The PDK used here is IHP SG13G2 with a modified .lib file: the timing, capacitance and power values were changed, while the .lef, .gds and wire RC files are unchanged. All results below are for the modified .lib, and differ from what the original PDK gives.

**config.mk**
```make
export PLATFORM = ihp-sg13g2
export DESIGN_NAME = sgpio_tx
export DESIGN_NICKNAME = d
export VERILOG_FILES = /design/src/rtl/sgpio_tx.sv
export SDC_FILE = /design/constraint.sdc
export NUM_CORES = 1
export LEC_CHECK = 0
export BUFFER_PORTS_ARGS = -buffer_cell sg13g2_buf_2
export CAP_MARGIN = 15
export CORE_ASPECT_RATIO = 0.6
export CORE_MARGIN = 20
export CORE_UTILIZATION = 45
export CTS_CLUSTER_SIZE = 6
export DETAILED_ROUTE_END_ITERATION = 8
export LIB_FILES = /design/modified/sg13g2_stdcell_typ_1p20V_25C.lib
export PLACE_DENSITY = 0.78
export SYNTH_ARGS = -nofsm -noshare
export SYNTH_HDL_FRONTEND = slang
export SYNTH_SLANG_ARGS = --single-unit
```
**constraint.sdc**
```tcl
create_clock -name SYSCLK -period 1.35 [get_ports SYSCLK]
set_input_delay 0.2025 -clock SYSCLK [delete_from_list [all_inputs] [get_ports SYSCLK]]
set_output_delay 0.2025 -clock SYSCLK [all_outputs]
set_load 0.01 [all_outputs]
```
**src/rtl/sgpio_tx.sv**
```systemverilog
// SGPIO initiator: serializes per-drive ACT/LOC/FLT LED requests onto SCLK/SLOAD/SDOUT frames.
// Latency: first SCLK rise 1 SYSCLK after ENABLE seen in IDLE; frame = (1+3*HDD_NUM+GAP_CYCLES)*2*CLK_DIV cycles.
// Backpressure: none; the target samples on SCLK falling edges and the frame rate is fixed by CLK_DIV.
//
// Ports:
//   SYSCLK, RESET (sync, active-high), ENABLE (level, run frames continuously)
//   ACT_LED/LOC_LED/FLT_LED [HDD_NUM-1:0] : per-drive requests, snapshotted at frame start
//   SCLK/SLOAD/SDOUT : SGPIO serial interface, SCLK idles low
//   BUSY : high whenever the FSM is outside IDLE
//   FRAME_DONE : one-cycle pulse on the rising-edge slot after the last data bit
module sgpio_tx #(
  parameter int HDD_NUM    = 8,
  parameter int CLK_DIV    = 50,
  parameter int GAP_CYCLES = 0
) (
  input  logic               SYSCLK,
  input  logic               RESET,
  input  logic               ENABLE,
  input  logic [HDD_NUM-1:0] ACT_LED,
  input  logic [HDD_NUM-1:0] LOC_LED,
  input  logic [HDD_NUM-1:0] FLT_LED,
  output logic               SCLK,
  output logic               SLOAD,
  output logic               SDOUT,
  output logic               BUSY,
  output logic               FRAME_DONE
);

  localparam int               DIV_W    = (CLK_DIV > 1) ? $clog2(CLK_DIV) : 1;
  localparam logic [DIV_W-1:0] DIV_LAST = DIV_W'(CLK_DIV - 1);
  localparam logic [6:0]       DRV_LAST = 7'(HDD_NUM - 1);
  // Only meaningful when GAP_CYCLES > 0; the GAP state is unreachable otherwise.
  localparam logic [7:0]       GAP_LAST = 8'(GAP_CYCLES - 1);

  typedef enum logic [1:0] {
    S_IDLE,
    S_LOAD,
    S_DATA,
    S_GAP
  } state_t;

  state_t             state_q, state_d;
  logic [DIV_W-1:0]   div_q, div_d;
  logic               sclk_q, sclk_d;
  logic               sload_q, sload_d;
  logic               sdout_q, sdout_d;
  logic               busy_q, busy_d;
  logic               frame_done_q, frame_done_d;
  logic [6:0]         drive_q, drive_d;
  logic [1:0]         sub_q, sub_d;
  logic [7:0]         gap_q, gap_d;
  logic [HDD_NUM-1:0] act_snap_q, act_snap_d;
  logic [HDD_NUM-1:0] loc_snap_q, loc_snap_d;
  logic [HDD_NUM-1:0] flt_snap_q, flt_snap_d;

  logic       tick;
  logic       rise;
  logic       start_frame;
  logic       go_idle;
  logic [6:0] nxt_drive;
  logic [1:0] nxt_sub;
  logic       nxt_bit;

  always_comb begin
    state_d      = state_q;
    div_d        = div_q;
    sclk_d       = sclk_q;
    sload_d      = sload_q;
    sdout_d      = sdout_q;
    busy_d       = busy_q;
    frame_done_d = 1'b0;
    drive_d      = drive_q;
    sub_d        = sub_q;
    gap_d        = gap_q;
    act_snap_d   = act_snap_q;
    loc_snap_d   = loc_snap_q;
    flt_snap_d   = flt_snap_q;
    start_frame  = 1'b0;
    go_idle      = 1'b0;

    // Rising-edge slot: the SYSCLK edge on which SCLK goes 0->1. SLOAD/SDOUT
    // only change here so they are stable across the target's falling edge.
    tick = (div_q == DIV_LAST);
    rise = tick & ~sclk_q;

    // Bit index following the one currently on SDOUT.
    if (sub_q == 2'd2) begin
      nxt_sub   = 2'd0;
      nxt_drive = drive_q + 7'd1;
    end else begin
      nxt_sub   = sub_q + 2'd1;
      nxt_drive = drive_q;
    end

    nxt_bit = 1'b0;
    for (int i = 0; i < HDD_NUM; i++) begin
      if (nxt_drive == 7'(i)) begin
        case (nxt_sub)
          2'd0:    nxt_bit = act_snap_q[i];
          2'd1:    nxt_bit = loc_snap_q[i];
          default: nxt_bit = flt_snap_q[i];
        endcase
      end
    end

    case (state_q)
      S_IDLE: begin
        div_d  = '0;
        sclk_d = 1'b0;
        if (ENABLE) start_frame = 1'b1;
      end
      default: begin
        div_d = tick ? '0 : div_q + DIV_W'(1);
        if (tick) sclk_d = ~sclk_q;
        if (rise) begin
          case (state_q)
            S_LOAD: begin
              state_d = S_DATA;
              sload_d = 1'b0;
              sdout_d = act_snap_q[0];
              drive_d = 7'd0;
              sub_d   = 2'd0;
            end
            S_DATA: begin
              if (drive_q == DRV_LAST && sub_q == 2'd2) begin
                frame_done_d = 1'b1;
                if (GAP_CYCLES > 0) begin
                  state_d = S_GAP;
                  gap_d   = 8'd0;
                  sload_d = 1'b0;
                  sdout_d = 1'b0;
                end else if (ENABLE) begin
                  start_frame = 1'b1;
                end else begin
                  go_idle = 1'b1;
                end
              end else begin
                drive_d = nxt_drive;
                sub_d   = nxt_sub;
                sdout_d = nxt_bit;
              end
            end
            S_GAP: begin
              if (gap_q == GAP_LAST) begin
                if (ENABLE) start_frame = 1'b1;
                else        go_idle     = 1'b1;
              end else begin
                gap_d = gap_q + 8'd1;
              end
            end
            default: ;
          endcase
        end
      end
    endcase

    if (start_frame) begin
      state_d    = S_LOAD;
      act_snap_d = ACT_LED;
      loc_snap_d = LOC_LED;
      flt_snap_d = FLT_LED;
      div_d      = '0;
      sclk_d     = 1'b1;
      sload_d    = 1'b1;
      sdout_d    = 1'b0;
      busy_d     = 1'b1;
      drive_d    = 7'd0;
      sub_d      = 2'd0;
      gap_d      = 8'd0;
    end

    // Leaving on a rising-edge slot: suppress the SCLK rise so it parks low.
    if (go_idle) begin
      state_d = S_IDLE;
      div_d   = '0;
      sclk_d  = 1'b0;
      sload_d = 1'b0;
      sdout_d = 1'b0;
      busy_d  = 1'b0;
    end
  end

  always_ff @(posedge SYSCLK) begin
    if (RESET) begin
      state_q      <= S_IDLE;
      div_q        <= '0;
      sclk_q       <= 1'b0;
      sload_q      <= 1'b0;
      sdout_q      <= 1'b0;
      busy_q       <= 1'b0;
      frame_done_q <= 1'b0;
      drive_q      <= 7'd0;
      sub_q        <= 2'd0;
      gap_q        <= 8'd0;
      act_snap_q   <= '0;
      loc_snap_q   <= '0;
      flt_snap_q   <= '0;
    end else begin
      state_q      <= state_d;
      div_q        <= div_d;
      sclk_q       <= sclk_d;
      sload_q      <= sload_d;
      sdout_q      <= sdout_d;
      busy_q       <= busy_d;
      frame_done_q <= frame_done_d;
      drive_q      <= drive_d;
      sub_q        <= sub_d;
      gap_q        <= gap_d;
      act_snap_q   <= act_snap_d;
      loc_snap_q   <= loc_snap_d;
      flt_snap_q   <= flt_snap_d;
    end
  end

  assign SCLK       = sclk_q;
  assign SLOAD      = sload_q;
  assign SDOUT      = sdout_q;
  assign BUSY       = busy_q;
  assign FRAME_DONE = frame_done_q;

endmodule

```
**ihp-sg13g2_excerpts/config.mk**
```make
# Excerpt of ihp-sg13g2/config.mk
# A value set with ?= is a default, which the design's own settings replace.
export DONT_USE_CELLS += \
sg13g2_lgcp_1 \
sg13g2_sighold \
sg13g2_slgcp_1 \
sg13g2_dfrbp_2
export IO_PLACER_V ?= Metal2
export IO_PLACER_H ?= Metal3
export MIN_ROUTING_LAYER    ?= Metal2
export MAX_ROUTING_LAYER    ?= Metal5
```
**ihp-sg13g2_excerpts/tech.lef**
```lef
# Excerpt of ihp-sg13g2/lef/sg13g2_tech.lef
LAYER Metal1
  TYPE ROUTING ;
  DIRECTION HORIZONTAL ;
  PITCH 0.42 ;
  WIDTH 0.16 ;
END Metal1
LAYER Metal2
  TYPE ROUTING ;
  DIRECTION VERTICAL ;
  PITCH 0.48 ;
  WIDTH 0.20 ;
END Metal2
LAYER Metal3
  TYPE ROUTING ;
  DIRECTION HORIZONTAL ;
  PITCH 0.42 ;
  WIDTH 0.20 ;
END Metal3
LAYER Metal4
  TYPE ROUTING ;
  DIRECTION VERTICAL ;
  PITCH 0.48 ;
  WIDTH 0.20 ;
END Metal4
LAYER Metal5
  TYPE ROUTING ;
  DIRECTION HORIZONTAL ;
  PITCH 0.42 ;
  WIDTH 0.20 ;
END Metal5
# Excerpt of ihp-sg13g2/lef/sg13g2_stdcell.lef
SITE CoreSite
  CLASS CORE ;
  SIZE 0.48 BY 3.78 ;
END CoreSite
```
**ihp-sg13g2_excerpts/setRC.tcl**
```tcl
# Excerpt of ihp-sg13g2/setRC.tcl
# Resistance in kohm and capacitance in pF, per um of wire. Final timing uses extracted values instead.
set_layer_rc -layer Metal2 -resistance 2.53519E-03 -capacitance 1.69121E-04
set_layer_rc -layer Metal3 -resistance 1.54329E-03 -capacitance 1.82832E-04
set_layer_rc -layer Metal4 -resistance 6.31424E-04 -capacitance 1.66454E-04
set_layer_rc -layer Metal5 -resistance 6.84051E-04 -capacitance 8.57431E-05
set_wire_rc -signal -resistance 2.07259E-03 -capacitance 1.73072E-04
set_wire_rc -clock -resistance 2.48603E-03 -capacitance 1.44812E-04
```
**ihp-sg13g2_excerpts/modified/cells.lib**
```liberty
/* modified .lib: these are not the original PDK's values */
/* Excerpt of the modified library that the flow read. It holds, for a selection of cell families,
   the type with the most total area after synthesis of run 1. Some cells of the worst setup path
   after synthesis of run 1 are included. Delay tables are given for some arcs of that path, cut to
   the rows and columns near its slews and loads. Of an arc's conditions, only those that set its
   delay on the path are kept. The other tables are samples, cut to their first index points.
   Everything else is left out. */
/* /design/modified/sg13g2_stdcell_typ_1p20V_25C.lib (modified) */
library (sg13g2_stdcell_typ_1p20V_25C) {
  delay_model : table_lookup;
  capacitive_load_unit (1,pf);
  leakage_power_unit : "1pW";
  time_unit : "1ns";
  voltage_unit : "1V";
  input_threshold_pct_fall : 50;
  input_threshold_pct_rise : 50;
  nom_voltage : 1.2;
  output_threshold_pct_fall : 50;
  output_threshold_pct_rise : 50;
  slew_lower_threshold_pct_fall : 20;
  slew_lower_threshold_pct_rise : 20;
  slew_upper_threshold_pct_fall : 80;
  slew_upper_threshold_pct_rise : 80;
  power_lut_template (POWER_7x7ds1) {
    variable_1 : input_transition_time;
    variable_2 : total_output_net_capacitance;
  }
  lu_table_template (TIMING_DELAY_7x7ds1) {
    variable_1 : input_net_transition;
    variable_2 : total_output_net_capacitance;
  }
  power_lut_template (passive_POWER_7x1ds1) {
    variable_1 : input_transition_time;
  }
  cell (sg13g2_a21oi_1) {
    area : 9.072;
    cell_leakage_power : 45.7908;
    pin (Y) {
      direction : "output";
      function : "!((A1*A2)+B1)";
    }
    pin (A1) {
      direction : "input";
      capacitance : 0.0030742;
      rise_capacitance : 0.00304564;
      fall_capacitance : 0.00310276;
    }
    pin (A2) {
      direction : "input";
      capacitance : 0.00311048;
      rise_capacitance : 0.00315774;
      fall_capacitance : 0.00306322;
    }
    pin (B1) {
      direction : "input";
      capacitance : 0.00293586;
      rise_capacitance : 0.00300778;
      fall_capacitance : 0.00286395;
    }
  }
  cell (sg13g2_a21oi_2) {
    area : 14.5152;
    pin (Y) {
      direction : "output";
      function : "!((A1*A2)+B1)";
      timing () {
        related_pin : "A2";
        timing_sense : negative_unate;
        timing_type : combinational;
        cell_rise (TIMING_DELAY_7x7ds1) {
          index_1 ("0.0186, 0.0966, 0.174");
          index_2 ("0.001, 0.0468");
          values ( \
            "0.0377366, 0.137435", \
            "0.058126, 0.161953", \
            "0.069956, 0.182551" \
          );
        }
      }
    }
    pin (A1) {
      direction : "input";
      capacitance : 0.0059293;
      rise_capacitance : 0.00587327;
      fall_capacitance : 0.00598532;
    }
    pin (A2) {
      direction : "input";
      capacitance : 0.00620189;
      rise_capacitance : 0.00629479;
      fall_capacitance : 0.00610898;
    }
    pin (B1) {
      direction : "input";
      capacitance : 0.00575291;
      rise_capacitance : 0.00589728;
      fall_capacitance : 0.00560853;
    }
  }
  cell (sg13g2_and2_1) {
    area : 9.072;
    cell_leakage_power : 57.7962;
    pin (X) {
      direction : "output";
      function : "(A*B)";
      timing () {
        related_pin : "A";
        timing_sense : positive_unate;
        timing_type : combinational;
        cell_rise (TIMING_DELAY_7x7ds1) {
          index_1 ("0.0186, 0.0966, 0.174");
          index_2 ("0.001, 0.0234, 0.039");
          values ( \
            "0.0510491, 0.104013, 0.137664", \
            "0.0758351, 0.129549, 0.163141", \
            "0.0921005, 0.14645, 0.180217" \
          );
        }
      }
    }
    pin (A) {
      direction : "input";
      capacitance : 0.00211032;
      rise_capacitance : 0.00211183;
      fall_capacitance : 0.00210881;
    }
    pin (B) {
      direction : "input";
      capacitance : 0.00210498;
      rise_capacitance : 0.00214928;
      fall_capacitance : 0.00206067;
    }
  }
  cell (sg13g2_buf_16) {
    area : 45.36;
    cell_leakage_power : 748.111;
    pin (X) {
      direction : "output";
      function : "A";
    }
    pin (A) {
      direction : "input";
      capacitance : 0.0139809;
      rise_capacitance : 0.0142154;
      fall_capacitance : 0.0137465;
    }
  }
  cell (sg13g2_buf_8) {
    area : 23.5872;
    pin (X) {
      direction : "output";
      function : "A";
      timing () {
        related_pin : "A";
        timing_sense : positive_unate;
        timing_type : combinational;
        cell_fall (TIMING_DELAY_7x7ds1) {
          index_1 ("0.0186, 0.0966");
          index_2 ("0.001, 0.1872");
          values ( \
            "0.0687145, 0.140157", \
            "0.109216, 0.181977" \
          );
        }
      }
    }
    pin (A) {
      direction : "input";
      capacitance : 0.00702394;
      rise_capacitance : 0.00714126;
      fall_capacitance : 0.00690663;
    }
  }
  cell (sg13g2_dfrbpq_1) {
    area : 48.9888;
    cell_leakage_power : 204.206;
    pin (Q) {
      direction : "output";
      function : "IQ";
      timing () {
        related_pin : "CLK";
        timing_sense : non_unate;
        timing_type : rising_edge;
        cell_rise (TIMING_DELAY_7x7ds1) {
          index_1 ("0.0186, 0.0966");
          index_2 ("0.001, 0.0234");
          values ( \
            "0.200079, 0.283592", \
            "0.24817, 0.332419" \
          );
        }
      }
    }
    pin (CLK) {
      direction : "input";
      capacitance : 0.00246502;
      rise_capacitance : 0.00264272;
      fall_capacitance : 0.00225769;
      internal_power () {
        rise_power (passive_POWER_7x1ds1) {
          index_1 ("0.0186, 0.0966");
          values ( \
            "0.00972118, 0.00938124" \
          );
        }
      }
    }
    pin (D) {
      direction : "input";
      capacitance : 0.00126346;
      rise_capacitance : 0.00125448;
      fall_capacitance : 0.00127245;
    }
    pin (RESET_B) {
      direction : "input";
      capacitance : 0.00452713;
      rise_capacitance : 0.00453597;
      fall_capacitance : 0.00451976;
    }
    ff (IQ,IQN) {
      clear : "RESET_B'";
      clocked_on : "CLK";
      next_state : "D";
    }
  }
  cell (sg13g2_inv_1) {
    area : 5.4432;
    cell_leakage_power : 37.1719;
    pin (Y) {
      direction : "output";
      function : "!(A)";
      timing () {
        related_pin : "A";
        timing_sense : negative_unate;
        timing_type : combinational;
        cell_rise (TIMING_DELAY_7x7ds1) {
          index_1 ("0.0186, 0.0966");
          index_2 ("0.001, 0.0234, 0.039");
          values ( \
            "0.0228268, 0.0942356, 0.142232", \
            "0.0442151, 0.141391, 0.1913" \
          );
        }
      }
    }
    pin (A) {
      direction : "input";
      capacitance : 0.00235131;
      rise_capacitance : 0.00239374;
      fall_capacitance : 0.00230888;
    }
  }
  cell (sg13g2_mux2_1) {
    area : 18.144;
    cell_leakage_power : 108.389;
    pin (X) {
      direction : "output";
      function : "(!S*A0)+(S*A1)";
      timing () {
        related_pin : "S";
        timing_sense : negative_unate;
        timing_type : combinational;
        when : "(A0 * !A1)";
        cell_rise (TIMING_DELAY_7x7ds1) {
          index_1 ("0.0186, 0.0966, 0.174");
          index_2 ("0.001, 0.0234, 0.039");
          values ( \
            "0.120184, 0.192196, 0.237626", \
            "0.154818, 0.226937, 0.272382", \
            "0.176356, 0.248449, 0.293811" \
          );
        }
      }
      internal_power () {
        related_pin : "S";
        rise_power (POWER_7x7ds1) {
          index_1 ("0.0186, 0.0966");
          index_2 ("0.001, 0.0234");
          values ( \
            "0.0139782, 0.0145643", \
            "0.0138376, 0.014394" \
          );
        }
      }
    }
    pin (A0) {
      direction : "input";
      capacitance : 0.00255811;
      rise_capacitance : 0.00259717;
      fall_capacitance : 0.00251903;
    }
    pin (A1) {
      direction : "input";
      capacitance : 0.00265384;
      rise_capacitance : 0.00269275;
      fall_capacitance : 0.00261493;
    }
    pin (S) {
      direction : "input";
      capacitance : 0.00464629;
      rise_capacitance : 0.00468886;
      fall_capacitance : 0.00460371;
    }
  }
  cell (sg13g2_nand2_1) {
    area : 7.2576;
    cell_leakage_power : 38.9979;
    pin (Y) {
      direction : "output";
      function : "!(A*B)";
    }
    pin (A) {
      direction : "input";
      capacitance : 0.00239532;
      rise_capacitance : 0.00242994;
      fall_capacitance : 0.0023607;
    }
    pin (B) {
      direction : "input";
      capacitance : 0.00247184;
      rise_capacitance : 0.0025697;
      fall_capacitance : 0.00237397;
    }
  }
  cell (sg13g2_nand3b_1) {
    area : 12.7008;
    pin (Y) {
      direction : "output";
      function : "!(!A_N*B*C)";
      timing () {
        related_pin : "C";
        timing_sense : negative_unate;
        timing_type : combinational;
        cell_fall (TIMING_DELAY_7x7ds1) {
          index_1 ("0.0186, 0.0966");
          index_2 ("0.001, 0.0234");
          values ( \
            "0.0819192, 0.266983", \
            "0.115902, 0.308653" \
          );
        }
      }
    }
    pin (A_N) {
      direction : "input";
      capacitance : 0.00184472;
      rise_capacitance : 0.00186959;
      fall_capacitance : 0.00181985;
    }
    pin (B) {
      direction : "input";
      capacitance : 0.00246766;
      rise_capacitance : 0.0025554;
      fall_capacitance : 0.00237993;
    }
    pin (C) {
      direction : "input";
      capacitance : 0.00248157;
      rise_capacitance : 0.00258225;
      fall_capacitance : 0.00238088;
    }
  }
  cell (sg13g2_nor2b_1) {
    area : 9.072;
    cell_leakage_power : 75.5496;
    pin (Y) {
      direction : "output";
      function : "!(A+!B_N)";
      timing () {
        related_pin : "B_N";
        timing_sense : positive_unate;
        timing_type : combinational;
        cell_rise (TIMING_DELAY_7x7ds1) {
          index_1 ("0.0186, 0.0966, 0.174");
          index_2 ("0.001, 0.0234");
          values ( \
            "0.0603881, 0.170687", \
            "0.0885604, 0.199067", \
            "0.106671, 0.21733" \
          );
        }
      }
      internal_power () {
        related_pin : "B_N";
        rise_power (POWER_7x7ds1) {
          index_1 ("0.0186, 0.0966");
          index_2 ("0.001, 0.0234, 0.039");
          values ( \
            "0.00480242, 0.00498652, 0.00497338", \
            "0.00469276, 0.00492841, 0.00503152" \
          );
        }
      }
    }
    pin (A) {
      direction : "input";
      capacitance : 0.0019295;
      rise_capacitance : 0.00197827;
      fall_capacitance : 0.00188072;
    }
    pin (B_N) {
      direction : "input";
      capacitance : 0.00149551;
      rise_capacitance : 0.00151545;
      fall_capacitance : 0.00147559;
    }
  }
  cell (sg13g2_o21ai_1) {
    area : 9.072;
    cell_leakage_power : 68.3856;
    pin (Y) {
      direction : "output";
      function : "!((A1+A2)*B1)";
      timing () {
        related_pin : "A2";
        timing_sense : negative_unate;
        timing_type : combinational;
        cell_fall (TIMING_DELAY_7x7ds1) {
          index_1 ("0.0186, 0.0966");
          index_2 ("0.001, 0.0234");
          values ( \
            "0.0436479, 0.148377", \
            "0.0694478, 0.187303" \
          );
        }
      }
    }
    pin (A1) {
      direction : "input";
      capacitance : 0.00262981;
      rise_capacitance : 0.00270206;
      fall_capacitance : 0.00255756;
    }
    pin (A2) {
      direction : "input";
      capacitance : 0.00260567;
      rise_capacitance : 0.00275148;
      fall_capacitance : 0.00245985;
    }
    pin (B1) {
      direction : "input";
      capacitance : 0.00250351;
      rise_capacitance : 0.0025737;
      fall_capacitance : 0.00243332;
    }
  }
  cell (sg13g2_or4_1) {
    area : 14.5152;
    cell_leakage_power : 78.1887;
    pin (X) {
      direction : "output";
      function : "(A+B+C+D)";
      timing () {
        related_pin : "B";
        timing_sense : positive_unate;
        timing_type : combinational;
        cell_fall (TIMING_DELAY_7x7ds1) {
          index_1 ("0.174, 0.3294");
          index_2 ("0.001, 0.0234");
          values ( \
            "0.168466, 0.233364", \
            "0.191206, 0.258284" \
          );
        }
      }
    }
    pin (A) {
      direction : "input";
      capacitance : 0.00173386;
      rise_capacitance : 0.00174268;
      fall_capacitance : 0.00172504;
    }
    pin (B) {
      direction : "input";
      capacitance : 0.00167309;
      rise_capacitance : 0.00169661;
      fall_capacitance : 0.00164958;
    }
    pin (C) {
      direction : "input";
      capacitance : 0.00165114;
      rise_capacitance : 0.0016853;
      fall_capacitance : 0.00161699;
    }
    pin (D) {
      direction : "input";
      capacitance : 0.00159613;
      rise_capacitance : 0.001666;
      fall_capacitance : 0.00152627;
    }
  }
  cell (sg13g2_tiehi) {
    area : 7.2576;
    cell_leakage_power : 40.0656;
    pin (L_HI) {
      direction : "output";
      function : "1";
    }
  }
  cell (sg13g2_xor2_1) {
    area : 14.5152;
    cell_leakage_power : 86.864;
    pin (X) {
      direction : "output";
      function : "(A^B)";
      timing () {
        related_pin : "A";
        timing_sense : non_unate;
        timing_type : combinational;
        cell_rise (TIMING_DELAY_7x7ds1) {
          index_1 ("0.0186, 0.0966, 0.174");
          index_2 ("0.001, 0.0234, 0.039");
          values ( \
            "0.0522663, 0.169694, 0.250119", \
            "0.0777322, 0.199153, 0.27984", \
            "0.0933165, 0.223951, 0.305314" \
          );
        }
      }
    }
    pin (A) {
      direction : "input";
      capacitance : 0.00407914;
      rise_capacitance : 0.00412769;
      fall_capacitance : 0.00403058;
    }
    pin (B) {
      direction : "input";
      capacitance : 0.00364628;
      rise_capacitance : 0.00370391;
      fall_capacitance : 0.00358866;
    }
  }
}
```
(results with the modified .lib)
# Cells and area after synthesis of run 1, for the excerpt's cell types
synth_cell_usage:
  columns: ["cell_type", "count", "area_um2"]
  rows:
  - ["dfrbpq_1", 53, 2596.4]
  - ["mux2_1", 32, 580.6]
  - ["nor2b_1", 30, 272.2]
  - ["a21oi_1", 16, 145.2]
  - ["xor2_1", 8, 116.1]
  - ["o21ai_1", 12, 108.9]
  - ["nand2_1", 14, 101.6]
  - ["and2_1", 10, 90.7]
  - ["buf_16", 2, 90.7]
  - ["or4_1", 6, 87.1]
  - ["nand3b_1", 5, 63.5]
  - ["inv_1", 9, 49.0]
  - ["buf_8", 1, 23.6]
  - ["a21oi_2", 1, 14.5]
  - ["tiehi", 1, 7.3]
  - ["other types (17)", 104, 1046.8]
  - ["all cells", 304, 5394.1]

# Slew, load and delay along the worst setup path after synthesis of run 1
# Ideal clock, no wire load.
synth_path_start:
  path_type: "register to register"
  launch_clock_arrival_ns: 0.0000
synth_path_arcs:
  columns: ["cell_type", "pins", "edges", "input_transition_ns", "fanout", "load_pF", "arc_delay_ns"]
  rows:
  - ["dfrbpq_1", "CLK -> Q", "rise -> rise", 0.0000, 5, 0.0154, 0.2420]
  - ["nand3b_1", "C -> Y", "rise -> fall", 0.0925, 7, 0.0136, 0.2219]
  - ["or4_1", "B -> X", "fall -> fall", 0.1890, 1, 0.0061, 0.1855]
  - ["a21oi_2", "A2 -> Y", "fall -> rise", 0.0393, 3, 0.0076, 0.0576]
  - ["o21ai_1", "A2 -> Y", "rise -> fall", 0.0443, 1, 0.0069, 0.0809]
  - ["buf_8", "A -> X", "fall -> fall", 0.0752, 10, 0.0643, 0.1227]
  - ["buf_16", "A -> X", "fall -> fall", 0.0445, 10, 0.0460, 0.0910]
  - ["mux2_1", "S -> X", "fall -> rise", 0.0277, 1, 0.0015, 0.1259]
  - ["nor2b_1", "B_N -> Y", "rise -> rise", 0.0285, 1, 0.0012, 0.0652]
synth_path_end:
  arrival_time_ns: 1.1927
  t_required_ns: 1.1959
  setup_slack_ns: 0.0032

(results with the modified .lib)
==> run_results.csv, run 1 <==
group,metric,value,unit
global_routing,grt_pass1_wl,16730,um
timing,fmax,709.7,MHz
job,maxCapViolations,0,
routing,drt-initial-drc-count,113,
setup_path,cp_max_fo,3,
clock_tree,clk_path_buf_depth,2,
power,power,3.090,mW
timing,fin_skew,0.003761,ns
placement,place.gp.congestion,0.5124,
global_routing,grt_overflow,0,
floorplan,dieArea,22630,um2
routing,routed-wl-metal3,5350,um
global_routing,grt_pass1_vias,2711,
timing,fin_crit,1.409,ns
logic_synthesis,ys_seq_elements,53,
logic_synthesis,ys_warn_count,1,
timing,finalSetupViolations,31,
setup_path,cp.required,1.38,ns
timing,hold_slack,0.2291,ns
setup_path,end_kind,"flip-flop",
logic_synthesis,ys.flop_type,"dfrbpq_1",
power,power_density,439.3,nW/um2
clock_tree,clock_latency,0.19,ns
finish,final_common_cell,"tiehi",
logic_synthesis,synth_seq_area_share,0.4813,
status,violations,"negative setup slack",
finish,area_delta_synth_final,30.41,%
timing,finalHoldViolations,0,
routing,drt_wl_total,10710,um
floorplan,rows,21,
routing,num_vias,2521,
logic_synthesis,synth_cell_types,32,
global_routing,grt_util_all_layers,0.06446,
finish,finalNonFillerCells,460,
routing,drcViolationCount,0,
finish,antennaDiodeCount,0,
floorplan,die_w,181.3,um
timing,drv_fanout,0,
power,ir_drop,0.004672,V
timing,slew_headroom,0.9069,
clock_tree,cts_buffers,9,
clock_tree,cts-hold-fix-buffers,0,
global_routing,grt_max_degree,9,
routing,routedWlPerCell,23.27,um
finish,n_fill_cell,569,
routing,dr_wl_metal4,181,um
logic_synthesis,syn_area_per_cell,17.74,um2
timing,finalCritPeriodShare,1.044,
timing,worst_pin_slew,0.2335,ns
floorplan,n_tap_cell,0,
finish,final_nets,486,
setup_path,cp-start-kind,"flip-flop",
placement,portBuffers,31,
clock_tree,h-tree-depth,3,
setup_path,worstPathArrival,1.44,ns
setup_path,path_class,"flip-flop to flip-flop",
floorplan,dieHeight,124.8,um
logic_synthesis,syn_inst,304,
clock_tree,clkTransAtPathRegs,0.03,ns
timing,rsz0062_at_grt,"yes",
floorplan,start_util,0.4815,
worst_hold_path,hold_class,"input pin to flip-flop",
placement,dp.final_hpwl,8216,um
power,p_leak,190.0,nW
floorplan,core,11200,um2
routing,vias_per_cell,5.480,
status,outcome,"finished with violations",
logic_synthesis,syn_area,5394,um2
global_routing,antenna_found_initial,0,
finish,mostFrequentLayoutCells,"53 x tiehi, 51 x buf_1, 50 x dfrbpq_1, 40 x buf_2, 32 x mux2_1",
timing,postLayoutSetupSlackWorst,-0.05895,ns
clock_tree,clockRootBuffer,"buf_8",
timing,report.final.slew_viol_count,0,
clock_tree,cts.sinks,53,
routing,wl_metal2,5173,um
clock_tree,tritoncts,"done",
placement,dp.cells,437,
routing,ant_nets,0,
routing,dr.pass1.iters,4,
floorplan,io_pins,32,
finish,drive_gt1_frac,0.2152,
[cell usage after synthesis, types with 5 or more instances]
cell	number	area, um2
o21ai_1	12	108.9
nand2b_1	6	54.43
nand3b_1	5	63.50
nand4_1	7	76.20
nand2_1	14	101.6
and2_1	10	90.72
nor2_1	33	239.5
mux2_1	32	580.6
or4_1	6	87.09
dfrbpq_1	53	2596
a21oi_1	16	145.2
xor2_1	8	116.1
nor2b_1	30	272.2
inv_1	9	48.99
buf_1	10	72.58
or3_1	5	63.50
nor3_1	9	81.65
nand3_1	9	81.65
[routing by layer]
metal	vias to the layer above	track usage	part of all wire
Metal1	1357	-	-
Metal2	1122	0.1406	0.48
Metal3	42	0.1193	0.50
Metal4	0	0	0.017
Metal5	-	0	0
[stage by stage]
step | TNS (ns) | setup slack (ns) | utilization | cell area (um2)
final | -1.102 | -0.05895 | 0.6280 | 7034
after global routing | -3.736 | -0.1294 | 0.6280 | 7034
after CTS | -0.01889 | -0.01160 | 0.6048 | 6775
after detailed placement | -0.9209 | -0.1700 | 0.5654 | 6334
after global placement | -0.6994 | -0.1263 | 0.5654 | 6334
after floorplan | 0 | 0.003195 | - | 5772
[kinds of logic (layout without fill, tap and decap cells)]
logic type             count (synthesis)  in the layout  share of synthesized area
flip-flops                            53             53                     0.4813
XOR/XNOR                              12             12                    0.03229
buffers and inverters                 24            128                    0.04709
AND/OR/NAND/NOR                      141            141                     0.2392
other                                  1             53                   0.001345
AO/OA/AOI/OAI                         38             38                    0.06994
multiplexers                          35             35                     0.1288
[path summary, 6_finish.rpt]
check                           depth (start not counted)  slack, ns            end  startpoint
worst max-delay path                                    8      -0.06  act_snap_q[6]    sub_q[0]
worst min-delay path                                    2       0.23     FRAME_DONE       RESET
worst max register to register                          8      -0.06  act_snap_q[6]    sub_q[0]
worst min register to register                          2       0.34           BUSY        BUSY
[sequential cells by signal, indices dropped and copies added (netlist names)]
| register | count |
|---|---|
| SDOUT | 1 |
| SCLK | 1 |
| drive_q | 7 |
| state_q | 1 |
| sub_q | 2 |
| flt_snap_q | 8 |
| FRAME_DONE | 1 |
| act_snap_q | 8 |
| loc_snap_q | 8 |
| gap_q | 8 |
| div_q | 6 |
| BUSY | 1 |
| SLOAD | 1 |
[cell type report]
type,count,area [um2],area share
Multi-Input combinational cell,226,2678,0.3807
Timing Repair Buffer,107,1092,0.1553
Clock inverter,3,16.33,0.002321
Inverter,9,48.99,0.006964
Clock buffer,9,212.3,0.03018
Tie cell,53,384.7,0.05468
Sequential cell,53,2602,0.3699
[power by group]
part	switching [mW]	internal [mW]
logic	0.101	0.214
clock network	0.356	0.469
registers	0.0227	1.93
total	0.480	2.61
[repair_timing]
| item | 4_1_cts | 5_1_grt |
|---|---|---|
| gates resized for setup | 27 | 42 |
| setup buffers | 8 | 4 |
| setup endpoints to repair | 21 | 44 |
| pin swaps | 9 | 33 |
[worst max-delay path, cell delays in order (launching register included)]
cell,delay (ns)
dfrbpq_2,0.24
nand3b_1,0.19
or4_1,0.20
a21oi_2,0.06
o21ai_1,0.12
buf_4,0.13
buf_2,0.10
mux2_1,0.14
nor2b_1,0.08
No activity file was read; power rests on OpenSTA's default activity.
==> run 2: changes to the inputs <==
==> config.mk (replaced) <==
export PLATFORM = ihp-sg13g2
export DESIGN_NAME = sgpio_tx
export DESIGN_NICKNAME = d
export VERILOG_FILES = /design/src/rtl/sgpio_tx.sv
export SDC_FILE = /design/constraint.sdc
export NUM_CORES = 1
export LEC_CHECK = 0
export ABC_AREA = 1
export BUFFER_PORTS_ARGS = -buffer_cell sg13g2_buf_2
export CAP_MARGIN = 15
export CORE_ASPECT_RATIO = 0.6
export CORE_UTILIZATION = 28
export CTS_CLUSTER_SIZE = 6
export DETAILED_ROUTE_END_ITERATION = 8
export LIB_FILES = /design/modified/sg13g2_stdcell_typ_1p20V_25C.lib
export PLACE_DENSITY = 0.57
export SYNTH_ARGS = -nofsm -noshare
export SYNTH_HDL_FRONTEND = slang
export SYNTH_SLANG_ARGS = --single-unit
(results with the modified .lib)
==> run_results.csv, run 2 <==
group,metric,value,unit
status,outcome,"finished clean",
setup_path,end_kind,"flip-flop",
setup_path,critPathMostFrequentCell,"nor2_2",
logic_synthesis,syn_inst,364,
setup_path,r2r_slack,0.06,ns
routing,dr.pass1.iters,4,
routing,routedWlPerCell,20.51,um
floorplan,n_tap_cell,0,
setup_path,crit_chain,"nand2_2 > nor2_2 > nand2_2 > nor3_2 > nor2_2 > nor3_2 > nor2_2 > nor2_2 > buf_8 > inv_16 > buf_16 > nor2_2 > nor3_2",
finish,drive_gt1_frac,0.3086,
logic_synthesis,ys_warn_count,1,
timing,finalHoldViolations,0,
finish,final_nets,525,
placement,dp.cells,470,
setup_path,cp_max_fo,7,
power,ir_drop,0.008589,V
routing,dr_wl_metal4,92,um
clock_tree,tritoncts,"done",
logic_synthesis,syn_area_per_cell,15.36,um2
clock_tree,cts-hold-fix-buffers,0,
setup_path,startpoint,"gap_q[0]",
clock_tree,clock_latency,0.19,ns
routing,drt-initial-drc-count,115,
logic_synthesis,synth.most_common_cell,"nor2_1",
setup_path,worstPathArrival,1.33,ns
routing,routed-wl-metal3,5383,um
finish,final_common_cell,"nor2_1",
setup_path,max_stage_delay,0.24,ns
finish,area_delta_synth_final,25.51,%
global_routing,grt_pass1_wl,16000,um
global_routing,grt_overflow,0,
logic_synthesis,yosys-top-cells-area,"dfrbpq_1 46%, nor2_1 10%, nor3_2 9.1%",
clock_tree,clockRootBuffer,"buf_8",
timing,fin_crit,1.292,ns
timing,report.final.slew_viol_count,0,
floorplan,dieArea,31410,um2
global_routing,antenna_found_initial,0,
timing,finalCritPeriodShare,0.9574,
power,p_leak,534.5,nW
setup_path,cp-start-kind,"flip-flop",
routing,drt_wl_total,10240,um
floorplan,io_pins,32,
setup_path,path_class,"flip-flop to flip-flop",
routing,ant_nets,0,
routing,num_vias,2564,
placement,portBuffers,31,
power,power,3.079,mW
placement,preCtsSetupSlack,-0.04468,ns
finish,mostFrequentLayoutCells,"67 x nor2_1, 53 x tiehi, 52 x dfrbpq_1, 44 x nor2_2, 38 x inv_1",
timing,final.setup.tns,0,ns
floorplan,start_util,0.2903,
logic_synthesis,syn_area,5590,um2
clock_tree,cts.sinks,53,
clock_tree,h-tree-depth,3,
clock_tree,clk_path_buf_depth,2,
logic_synthesis,synth_cell_types,26,
floorplan,dieHeight,144.5,um
finish,antennaDiodeCount,0,
routing,maxUsedRoutingLayer,"Metal4",
setup_path,regToRegStartpoint,"gap_q[0]",
timing,fin_skew,0.003945,ns
timing,drv_fanout,0,
timing,fmax,773.7,MHz
finish,finalNonFillerCells,499,
floorplan,die_w,217.4,um
setup_path,critical-path-top-delay-family,"simple AND/OR/NAND/NOR gates",
global_routing,grt_util_all_layers,0.04468,
job,maxCapViolations,0,
logic_synthesis,ys_seq_elements,53,
placement,dp.final_hpwl,8208,um
placement,place.gp.congestion,0.4722,
setup_path,cp_num_buf_inv,3,
setup_path,reg2reg_depth,13,
power,power_density,438.9,nW/um2
setup_path,cp.required,1.39,ns
clock_tree,clkTransAtPathRegs,0.03,ns
worst_hold_path,hold_class,"input pin to flip-flop",
timing,worst_pin_slew,0.2038,ns
floorplan,rows,28,
floorplan,core,19250,um2
global_routing,grt_max_degree,9,
routing,vias_per_cell,5.138,
timing,finalSetupViolations,0,
setup_path,setup.worst_path.end,"flt_snap_q[6]",
timing,postLayoutSetupSlackWorst,0.05755,ns
timing,slew_headroom,0.9187,
setup_path,reg2reg_to,"flt_snap_q[6]",
logic_synthesis,ys.flop_type,"dfrbpq_1",
global_routing,grt_pass1_vias,2668,
routing,wl_metal2,4759,um
routing,drcViolationCount,0,
logic_synthesis,yosysTopAreaCell,"dfrbpq_1",
logic_synthesis,netlist.area_leader.share,0.4645,
setup_path,cp.depth,13,
timing,rsz0062_at_grt,"yes",
logic_synthesis,yosys-top-cells-count,"77 x nor2_1, 53 x dfrbpq_1, 37 x inv_1",
setup_path,cp_slowest_cell,"dfrbpq_2",
logic_synthesis,synth_seq_area_share,0.4645,
clock_tree,cts_buffers,9,
## run 2: cell families after synthesis
| kind of cell | count (synthesis) | synth area share |
|---|---|---|
| xor+xnor | 4 | 0.01039 |
| buf+inv | 54 | 0.08017 |
| other cells | 1 | 0.001298 |
| simple gates | 222 | 0.3927 |
| compound gates | 30 | 0.05093 |
| flops | 53 | 0.4645 |
## run 2: worst min path at each step
| stage | cells past startpoint | end | start |
|---|---|---|---|
| after floorplan | 2 | gap_q[6] | gap_q[6] |
| after global placement | 2 | gap_q[7] | gap_q[7] |
| after detailed placement | 2 | gap_q[7] | gap_q[7] |
| after CTS | 3 | act_snap_q[4] | ACT_LED[4] |
| after global routing | 3 | flt_snap_q[3] | FLT_LED[3] |
| final | 3 | loc_snap_q[4] | LOC_LED[4] |
## run 2: area by class of cell
type,count,area (um2)
clock buffers,9,212.3
fillers,1237,12240
tie cells,53,384.7
repair buffers,82,907.2
flip-flops and latches,53,2598
clock inverters,3,16.33
multi-input cells,256,2607
inverters,43,290.3
## run 2: worst register-to-register path: cells and delay by family, from the launching register on
family / cells / stage delay [ns]
buffers and inverters: 3 / 0.25
DFF: 1 / 0.24
and+or+nand+nor: 10 / 0.65
## run 2: power breakdown
group | switching [mW] | total (mW) | internal (mW)
combinational | 0.131 | 0.294 | 0.163
clock | 0.354 | 0.824 | 0.469
sequential | 0.0229 | 1.96 | 1.94
## run 2: stage by stage
| stage | hold slack (ns) | area [um2] | utilization |
|---|---|---|---|
| final | 0.1785 | 7016 | 0.3644 |
| after global routing | 0.1569 | 7016 | 0.3644 |
| after CTS | 0.1655 | 6574 | 0.3414 |
| after detailed placement | 0.3130 | 6320 | 0.3282 |
| after global placement | 0.3112 | 6320 | 0.3282 |
| after floorplan | 0.2976 | 5968 | - |
## run 2: what timing repair did
action	4_1_cts	5_1_grt
pin swaps	1	13
gates resized for setup	6	46
setup buffers	1	16
endpoints found under the setup margin	18	39
## run 2: metal layers
metal / track usage / up-vias
Metal1: - / 1432
Metal2: 0.08894 / 1110
Metal3: 0.08897 / 22
Metal4: 0 / 0
Metal5: 0 / -
==> run 3: changes to the inputs <==
--- a/config.mk
+++ b/config.mk
@@ -5,7 +5,6 @@
 export SDC_FILE = /design/constraint.sdc
 export NUM_CORES = 1
 export LEC_CHECK = 0
-export ABC_AREA = 1
 export BUFFER_PORTS_ARGS = -buffer_cell sg13g2_buf_2
 export CAP_MARGIN = 15
 export CORE_ASPECT_RATIO = 0.6
(results with the modified .lib)
==> run_results.csv, run 3 (synthesized netlist as in run 1, its figures left out) <==
group,metric,value,unit
status,outcome,"finished with violations",
status,violations,"negative setup slack",
power,comb_power_share,0.102,
timing,finalCritPeriodShare,1.038,
power,p_leak,515.2,nW
floorplan,dieHeight,142.5,um
floorplan,rows,28,
setup_path,reg2reg_to,"drive_q[3]",
clock_tree,clkTransAtPathRegs,0.04,ns
job,maxCapViolations,0,
power,p_sw_frac,0.1588,
global_routing,grt_pass1_vias,2672,
finish,final_cell_area,7009,um2
clock_tree,cts_buffers,9,
setup_path,r2r_slack,-0.05,ns
routing,vias_per_cell,5.293,
timing,fmax,713.6,MHz
floorplan,die_w,214.2,um
global_routing,grt_overflow,0,
timing,finalSetupViolations,22,
power,power_density,443.6,nW/um2
global_routing,grt_pass1_wl,16210,um
routing,ant_nets,0,
power,pwr-share-clk,0.271,
setup_path,path_class,"flip-flop to flip-flop",
setup_path,cp.required,1.39,ns
placement,place.gp.congestion,0.4875,
timing,rsz0062_at_grt,"yes",
setup_path,worstPathArrival,1.44,ns
routing,dr.pass1.iters,4,
routing,routedWlPerCell,22.16,um
finish,drive_gt1_frac,0.2087,
clock_tree,clk_path_buf_depth,2,
timing,finalHoldViolations,0,
global_routing,antenna_found_initial,0,
routing,drt-initial-drc-count,65,
routing,drcViolationCount,0,
setup_path,max_stage_delay,0.24,ns
clock_tree,clock_latency,0.19,ns
worst_hold_path,whs_path_depth,2,
routing,drt_wl_total,10190,um
setup_path,reg2reg_depth,10,
setup_path,end_kind,"flip-flop",
floorplan,io_pins,32,
timing,postLayoutSetupSlackWorst,-0.05131,ns
clock_tree,clockRootBuffer,"buf_8",
floorplan,start_util,0.2854,
clock_tree,cts-hold-fix-buffers,0,
finish,antennaDiodeCount,0,
floorplan,n_tap_cell,0,
power,intPower,2.615,mW
timing,fin_skew,0.005237,ns
setup_path,critical-path-top-delay-family,"simple AND/OR/NAND/NOR gates",
power,ir_drop,0.003662,V
finish,final_common_cell,"tiehi",
global_routing,grt_util_all_layers,0.04691,
power,p_sw,493.9,uW
timing,fin_crit,1.401,ns
floorplan,dieArea,30530,um2
placement,placed_area,6325,um2
finish,fin_util,0.3709,
timing,report.final.slew_viol_count,0,
power,pwr-share-seq,0.627,
worst_hold_path,whs_endpoint,"FRAME_DONE",
setup_path,cp_slowest_cell,"dfrbpq_2",
global_routing,grt_max_degree,9,
clock_tree,cts.sinks,53,
setup_path,regToRegStartpoint,"gap_q[5]",
setup_path,cp_num_buf_inv,4,
setup_path,crit_chain,"nand4_1 > or3_1 > a21oi_2 > o21ai_1 > buf_4 > buf_1 > nand2b_2 > buf_8 > buf_8 > a21oi_2",
placement,portBuffers,31,
placement,dp.final_hpwl,7954,um
setup_path,cp-start-kind,"flip-flop",
setup_path,cp_max_fo,6,
timing,worst_pin_slew,0.2397,ns
timing,slew_headroom,0.9044,
worst_hold_path,min-delay-start,"RESET",
finish,area_delta_synth_final,29.94,%
worst_hold_path,hold_class,"input pin to flip-flop",
timing,drv_fanout,0,
floorplan,core,18900,um2
routing,num_vias,2435,
clock_tree,h-tree-depth,3,
power,power,3.109,mW
clock_tree,tritoncts,"done",
finish,final_nets,486,
finish,mostFrequentLayoutCells,"53 x tiehi, 50 x dfrbpq_1, 47 x buf_1, 45 x buf_2, 32 x mux2_1",
==> run 3: how the worst max path moves through the flow <==
| stage | startpoint | to | slack (ns) | cells after the start |
|---|---|---|---|---|
| finish | gap_q[5] | drive_q[3] | -0.05 | 10 |
| CTS | sub_q[0] | drive_q[1] | -0.06 | 9 |
| floorplan | sub_q[1] | flt_snap_q[7] | 0.003 | 8 |
| global placement | sub_q[0] | SDOUT | -0.06 | 8 |
| detailed placement | sub_q[0] | SDOUT | -0.11 | 8 |
| global route | gap_q[5] | drive_q[5] | -0.15 | 10 |
==> run 3: stage by stage <==
stage	std cells	hold WS (ns)	setup WS [ns]	setup TNS [ns]
floorplan	356	0.3171	0.003195	0
global placement	435	0.3281	-0.05828	-0.7655
detailed placement	435	0.3315	-0.1084	-1.320
CTS	457	0.2433	-0.05586	-0.6509
global route	460	0.2431	-0.1503	-4.774
finish	460	0.2395	-0.05131	-0.7700
==> run 3: final cells by class <==
type                    instances  area, um2
tie cells                      53      384.7
inverters                       9      48.99
clock buffers                   9      212.3
clock inverters                 3      16.33
fillers                      1237      11890
repair buffers                107       1107
multi-input cells             226       2638
flip-flops and latches         53       2602
==> run 3: what timing repair did <==
| action | CTS | global route |
|---|---|---|
| pin swaps | 8 | 22 |
| resized for setup | 26 | 37 |
| setup buffers | 10 | 8 |
| setup endpoints to repair | 41 | 49 |
| hold endpoints to repair | 0 | 0 |
==> run 3: per-layer routing <==
metal / track usage / wire [um] / vias to the layer above / share of wire
Metal2: 0.09681 / 4894 / 1053 / 0.48
Metal1: - / - / 1364 / -
Metal5: 0 / 0 / - / 0
Metal3: 0.09075 / 5259 / 18 / 0.52
Metal4: 0 / 41 / 0 / 0.0040
==> run 3: power by group through the flow <==
stage          logic (mW)  clock network, mW  registers [mW]
2_1_floorplan       0.208                  0            1.96
3_3_place_gp        0.255                  0            1.97
3_5_place_dp        0.257                  0            1.97
4_1_cts             0.278              0.870            1.95
5_1_grt             0.341              0.936            1.96
6_report            0.316              0.843            1.95
